--- src/rtl/pit_fib_port.sv ---
// PIT-to-FIB port: queues outgoing interests, tracks pending entries,
// and validates returned prefixes before streaming the payload bytes.
module pit_fib_port #(
  parameter int QDEPTH        = 4,
  parameter int PDEPTH        = 4,
  parameter int PAYLOAD_BYTES = 4
) (
  input  logic        clk,
  input  logic        rst,
  input  logic        req_valid,
  input  logic [63:0] req_prefix,
  input  logic [5:0]  req_len,
  output logic        req_ready,
  output logic [63:0] pit_in_prefix,
  output logic [5:0]  pit_in_len,
  output logic        fib_out_bit,
  input  logic        prefix_ready,
  input  logic [63:0] pit_out_prefix,
  input  logic [5:0]  pit_out_len,
  input  logic [7:0]  out_data,
  output logic        start_send_to_pit,
  output logic        rejected,
  output logic [7:0]  data_out,
  output logic        data_valid,
  output logic        data_last,
  output logic [7:0]  reject_cnt
);

  localparam int QW = (QDEPTH > 1) ? $clog2(QDEPTH) : 1;
  localparam int CW = $clog2(QDEPTH + 1);
  localparam int SW = (PDEPTH > 1) ? $clog2(PDEPTH) : 1;
  localparam int BW = (PAYLOAD_BYTES > 1) ? $clog2(PAYLOAD_BYTES) : 1;

  typedef enum logic [1:0] {
    R_IDLE,
    R_DECIDE,
    R_RECV
  } rx_state_t;

  logic [63:0]      q_prefix [QDEPTH];
  logic [5:0]       q_len    [QDEPTH];
  logic [QW-1:0]    wr_ptr;
  logic [QW-1:0]    rd_ptr;
  logic [CW-1:0]    q_count;
  logic             q_empty;
  logic             q_full;
  logic             push;
  logic             pop;
  logic             issue;
  logic [63:0]      head_prefix;
  logic [5:0]       head_len;

  logic [63:0]      p_prefix [PDEPTH];
  logic [5:0]       p_len    [PDEPTH];
  logic [PDEPTH-1:0] p_valid;
  logic             head_hit;
  logic             free_ok;
  logic [SW-1:0]    free_idx;

  rx_state_t        state;
  rx_state_t        state_nx;
  logic [63:0]      rx_prefix;
  logic [5:0]       rx_len;
  logic             rx_hit;
  logic [SW-1:0]    rx_idx;
  logic [SW-1:0]    m_idx;
  logic [BW-1:0]    bcnt;
  logic             last_byte;
  logic             start_d;
  logic             rej_d;
  logic             sample;
  logic             free_d;

  function automatic logic [QW-1:0] q_next(input logic [QW-1:0] p);
    return (p == QW'(QDEPTH - 1)) ? '0 : p + 1'b1;
  endfunction

  assign q_empty     = (q_count == '0);
  assign q_full      = (q_count == CW'(QDEPTH));
  assign req_ready   = ~rst & ~q_full;
  assign push        = req_valid & req_ready;
  assign head_prefix = q_prefix[rd_ptr];
  assign head_len    = q_len[rd_ptr];

  // Downward scan so the lowest free slot wins.
  always_comb begin
    head_hit = 1'b0;
    free_ok  = 1'b0;
    free_idx = '0;
    rx_hit   = 1'b0;
    rx_idx   = '0;
    for (int i = PDEPTH - 1; i >= 0; i--) begin
      if (!p_valid[i]) begin
        free_ok  = 1'b1;
        free_idx = SW'(i);
      end
      if (p_valid[i] && p_prefix[i] == head_prefix && p_len[i] == head_len)
        head_hit = 1'b1;
      if (p_valid[i] && p_prefix[i] == rx_prefix && p_len[i] == rx_len) begin
        rx_hit = 1'b1;
        rx_idx = SW'(i);
      end
    end
  end

  assign issue = ~q_empty & ~head_hit & free_ok & ~fib_out_bit;
  assign pop   = ~q_empty & (head_hit | issue);

  always_ff @(posedge clk) begin
    if (push) begin
      q_prefix[wr_ptr] <= req_prefix;
      q_len[wr_ptr]    <= req_len;
    end
    if (issue) begin
      p_prefix[free_idx] <= head_prefix;
      p_len[free_idx]    <= head_len;
    end
  end

  always_ff @(posedge clk or posedge rst) begin
    if (rst) begin
      wr_ptr        <= '0;
      rd_ptr        <= '0;
      q_count       <= '0;
      p_valid       <= '0;
      fib_out_bit   <= 1'b0;
      pit_in_prefix <= '0;
      pit_in_len    <= '0;
    end else begin
      if (push) wr_ptr <= q_next(wr_ptr);
      if (pop)  rd_ptr <= q_next(rd_ptr);
      if (push && !pop)      q_count <= q_count + 1'b1;
      else if (!push && pop) q_count <= q_count - 1'b1;
      fib_out_bit <= issue;
      if (issue) begin
        pit_in_prefix     <= head_prefix;
        pit_in_len        <= head_len;
        p_valid[free_idx] <= 1'b1;
      end
      if (free_d) p_valid[m_idx] <= 1'b0;
    end
  end

  assign last_byte = (bcnt == BW'(PAYLOAD_BYTES - 1));

  always_ff @(posedge clk or posedge rst) begin
    if (rst) state <= R_IDLE;
    else     state <= state_nx;
  end

  always_comb begin
    state_nx = state;
    case (state)
      R_IDLE:   if (prefix_ready) state_nx = R_DECIDE;
      R_DECIDE: state_nx = rx_hit ? R_RECV : R_IDLE;
      R_RECV:   if (last_byte) state_nx = R_IDLE;
      default:  state_nx = R_IDLE;
    endcase
  end

  always_comb begin
    start_d = (state == R_DECIDE) & rx_hit;
    rej_d   = (state == R_DECIDE) & ~rx_hit;
    sample  = (state == R_RECV);
    free_d  = sample & last_byte;
  end

  always_ff @(posedge clk or posedge rst) begin
    if (rst) begin
      rx_prefix         <= '0;
      rx_len            <= '0;
      m_idx             <= '0;
      bcnt              <= '0;
      start_send_to_pit <= 1'b0;
      rejected          <= 1'b0;
      reject_cnt        <= '0;
      data_out          <= '0;
      data_valid        <= 1'b0;
      data_last         <= 1'b0;
    end else begin
      if (state == R_IDLE && prefix_ready) begin
        rx_prefix <= pit_out_prefix;
        rx_len    <= pit_out_len;
      end
      if (state == R_DECIDE) begin
        m_idx <= rx_idx;
        bcnt  <= '0;
      end
      if (sample) begin
        bcnt     <= bcnt + 1'b1;
        data_out <= out_data;
      end
      start_send_to_pit <= start_d;
      rejected          <= rej_d;
      data_valid        <= sample;
      data_last         <= free_d;
      if (rej_d && reject_cnt != 8'hFF) reject_cnt <= reject_cnt + 1'b1;
    end
  end

endmodule

--- config.mk ---
export PLATFORM = asap7
export DESIGN_NAME = pit_fib_port
export DESIGN_NICKNAME = d
export VERILOG_FILES = /design/src/rtl/pit_fib_port.sv
export SDC_FILE = /design/constraint.sdc
export NUM_CORES = 1
export LEC_CHECK = 0
export ABC_AREA = 1
export BUFFER_PORTS_ARGS = -buffer_cell BUFx2_ASAP7_75t_R
export CORE_ASPECT_RATIO = 0.7
export CORE_UTILIZATION = 50
export CORNER = BC
export CTS_CLUSTER_SIZE = 12
export DETAILED_ROUTE_END_ITERATION = 10
export PLACE_DENSITY = 0.71
export SETUP_SLACK_MARGIN = 10.0
export SLEW_MARGIN = 20
export SYNTH_ARGS = -nofsm -noshare
export SYNTH_HDL_FRONTEND = slang
export SYNTH_SLANG_ARGS = --single-unit
--- constraint.sdc ---
# times in ps, capacitances in fF
create_clock -name clk -period 390 [get_ports clk]
set_input_delay 19.5 -clock clk [delete_from_list [all_inputs] [get_ports clk]]
set_output_delay 19.5 -clock clk [all_outputs]
set_load 0.5 [all_outputs]
==> results.tsv <==
metric	value	unit
worstReg2RegEnd	p_prefix[2][43]$_DFFE_PP_	
grt_util_all_layers	0.206	
vias_in_the_first_global_route	56000	
layout_min_cycle_time	454	ps
criticalPathCategory	register to register	
num-fill-cells	7405	
floorplan.die_area	0.00158	mm²
drt-initial-drc-count	1582	
clock_insertion_delay_at_the_later_pin_of_the_skew_report	82	ps
timing.critical_path.max_delay_family	simple AND/OR/NAND/NOR gates	
end_kind	register	
asyncSetResetFlopFracSynth	0.241	
worst_hold_path_type	primary input to register	
failing_checks	setup timing	
detailedPlacementHpwl	22.6	mm
ant_nets	0	
maxCapViolations	0	
drt-pass1-iter-count	5	
die-height	33.5	µm
rows	116	
remaining_drc_errors	0	
synth_sequential_area_ratio	0.325	
clkSlewWorstSetupHoldPaths	10	ps
hold_violations	0	
grt_pass1_wl	37.7	mm
clock_sink_count	738	
setup_viol_count_final	360	
most-common-layout-cells	NOR2x1_ASAP7_75t_R (1243), BUFx2_ASAP7_75t_R (1072), INVx1_ASAP7_75t_R (767)	
clock_tree_from_tritoncts	done	
route.vias.total	65100	
synth_largest_type_area_fraction	0.230	
power_per_cell_area	34600	mW/mm²
dp.cells	7208	
route.final.wire_length	27.9	mm
cts-buffers-inserted	71	
synthesis_warnings	1	
initial_core_util	0.503	
rsz_0062_raised_after_global_routing	yes	
maxSlewHeadroom	0.133	
crit_path_cell_trace	BUFx6f, INVx8, BUFx12f, NOR2x1, NOR2x1, NOR2x2, XOR2x2, NAND2x1, NOR2x1, INVx1, NOR2x1, NAND2x1, NOR3x1, NOR2x1, NAND2x1, NOR2x2, BUFx6f, AND3x4, BUFx4, BUFx3, NAND2x1, OAI21x1	
min_delay_path_depth	6	
power_leakage	555	nW
io_pins	244	
viasPerCell	7.96	
critPathMaxStageDelay	46	ps
layout-drive-gt1-share	0.309	
worst_ir_drop_vdd	11000	µV
yosys_register_bits	738	
synth_top_cell_by_area	DFFHQNx1_ASAP7_75t_R	
place_congestion	0.832	
syn_area_per_cell	0.120	µm²
outcome	finished, violations left	
final.setup_skew	10.4	ps
final_max_slew_viol_count	0	
reg2reg_setup_slack	-64	ps
clock_tree.root_cell	BUFx16f_ASAP7_75t_R	
floorplan.die.width	47.0	µm
reg2reg_from	rd_ptr[0]$_DFFE_PP0P_	
number_of_unique_standard_cell_types_used_by_synthesis	42	
count_of_input_and_output_buffers	243	
floorplan.core_area	0.00141	mm²
worstSetupStartpointType	register	
critPathMostFrequentCell	NOR2x1_ASAP7_75t_R	
synth-main-ff-cell	DFFHQNx1_ASAP7_75t_R	
average_wire_per_cell_in_the_routed_design	3.41	µm
synth.cell_area	709	µm²
synthTopCellsByArea	DFFHQNx1_ASAP7_75t_R (23%), NOR2x1_ASAP7_75t_R (16%), OAI21x1_ASAP7_75t_R (12%)	
worstPathRequired	452	ps
cp_data_arrival_time	516	ps
critical-path-slowest-cell	DFFASRHQNx1_ASAP7_75t_R	
tightestPinTransition	277	ps
layout.nets	8010	
syn2layout_area_growth	28.3	%
whs	9.25	ps
final_cells	8180	
achievable-frequency	2200	MHz
cts.path.max_buffers	3	
timing.final.crit_share	1.16	
htreeDepth	3	
post_synth_inst_count	5922	
antenna-diode-count	0	
most_frequent_standard_cell_in_the_layout_excluding_fill_and_tap_cells	NOR2x1_ASAP7_75t_R	
cp_max_fo	16	
final.setup.worst_slack	-64.1	ps
grt_start_max_net_pins	90	
cp_num_buf_inv	7	
min_delay_worst_endpoint	q_prefix[2][40]$_DFFE_PP_	
r2r.worst_path.cells	22	
globalRoute.totalOverflow	0	
min_from	req_prefix[40]	
==> synth_stat cells, types with 53 or more instances <==
| master | n |
|---|---|
| NOR3x1_ASAP7_75t_R | 55 |
| AOI21x1_ASAP7_75t_R | 166 |
| AO22x1_ASAP7_75t_R | 97 |
| OR2x2_ASAP7_75t_R | 53 |
| XOR2x2_ASAP7_75t_R | 115 |
| OAI21x1_ASAP7_75t_R | 712 |
| NOR2x2_ASAP7_75t_R | 65 |
| AO21x1_ASAP7_75t_R | 584 |
| DFFHQNx1_ASAP7_75t_R | 560 |
| DFFASRHQNx1_ASAP7_75t_R | 178 |
| NOR2x1_ASAP7_75t_R | 1268 |
| BUFx2_ASAP7_75t_R | 153 |
| INVx1_ASAP7_75t_R | 770 |
| BUFx3_ASAP7_75t_R | 64 |
| NAND2x1_ASAP7_75t_R | 716 |
==> report_power, final <==
group          internal (mW)  total [mW]  switching [mW]
registers               5.20        7.06            1.86
logic                   8.84        20.7            11.9
clock network           2.46        3.70            1.24
==> how the worst max path moves through the flow <==
stage | from | end | slack, ps | cells after the start
CTS | rd_ptr[0]$_DFFE_PP0P_ | p_prefix[2][19]$_DFFE_PP_ | -34 | 23
detailed placement | rd_ptr[0]$_DFFE_PP0P_ | p_prefix[0][53]$_DFFE_PP_ | -40 | 23
global route | rd_ptr[0]$_DFFE_PP0P_ | p_prefix[1][58]$_DFFE_PP_ | -60 | 25
floorplan | rd_ptr[1]$_DFFE_PP0P_ | p_len[2][1]$_DFFE_PP_ | 10 | 22
finish | rd_ptr[0]$_DFFE_PP0P_ | p_prefix[2][43]$_DFFE_PP_ | -64 | 22
global placement | rd_ptr[0]$_DFFE_PP0P_ | p_prefix[0][53]$_DFFE_PP_ | -38 | 23
==> final cells by class <==
class	instances	area, µm²	area share
clock inverter	4	1.06	0.00117
tie	178	7.79	0.00855
sequential	738	231	0.254
tap	291	8.49	0.00932
inverter	779	34.4	0.0378
timing repair buffer	1963	173	0.190
clock buffer	100	32.5	0.0357
multi-input combinational	4127	422	0.464
==> stage by stage <==
step	setup WS, ps	cell area [µm²]	TNS [ps]	utilization	power (mW)
global route	-60.5	910	-17718	0.646	31.8
finish	-64.1	910	-17965	0.646	31.5
global placement	-37.9	802	-10519	0.570	26.0
CTS	-33.8	906	-9005	0.643	30.7
floorplan	10.4	717	0	-	19.8
detailed placement	-39.8	802	-10884	0.570	26.2
==> worst register-to-register path: stages, from the launching register on <==
cell	delay (ps)
DFFASRHQNx1_ASAP7_75t_R	46
BUFx6f_ASAP7_75t_R	22
INVx8_ASAP7_75t_R	13
BUFx12f_ASAP7_75t_R	20
NOR2x1_ASAP7_75t_R	28
NOR2x1_ASAP7_75t_R	20
NOR2x2_ASAP7_75t_R	23
XOR2x2_ASAP7_75t_R	33
NAND2x1_ASAP7_75t_R	14
NOR2x1_ASAP7_75t_R	18
INVx1_ASAP7_75t_R	12
NOR2x1_ASAP7_75t_R	12
NAND2x1_ASAP7_75t_R	15
NOR3x1_ASAP7_75t_R	17
NOR2x1_ASAP7_75t_R	11
NAND2x1_ASAP7_75t_R	13
NOR2x2_ASAP7_75t_R	14
BUFx6f_ASAP7_75t_R	17
AND3x4_ASAP7_75t_R	28
BUFx4_ASAP7_75t_R	34
BUFx3_ASAP7_75t_R	16
NAND2x1_ASAP7_75t_R	8
OAI21x1_ASAP7_75t_R	6
==> layer usage <==
metal  global-route usage  routed length, µm  up-vias
M1                      -                  -    22600
M2                  0.416               8060    34300
M3                  0.382              12000     6634
M4                  0.160               6020     1310
M5                 0.0476               1180      312
M6                 0.0227                557        8
M7               0.000673                 15        -
==> sequential cells by signal (all words and copies together) (netlist names), 8 cells and up <==
register       flops
reject_cnt         8
p_len             24
pit_in_prefix     64
rx_prefix         64
q_prefix         256
data_out           8
q_len             24
p_prefix         256
==> cells by family (layout without fill, tap and decap cells) <==
group,count (synthesis),after routing,share of synthesized area
buf+inv,1056,2846,0.0832
flops,738,738,0.325
compound gates,1668,1668,0.256
xor+xnor,153,153,0.0346
other cells,1,178,0.0000617
simple gates,2306,2306,0.300
==> what timing repair did <==
item                                   in CTS  in global routing
resized for setup                         113                 41
pin swaps                                  24                 10
setup endpoints to repair                 360                360
setup buffers                              41                 11
gates cloned                               11                  5
endpoints found under the hold margin     413                  0
hold buffers                              801                  0
Note: power is estimated with default switching activity, not from simulation.
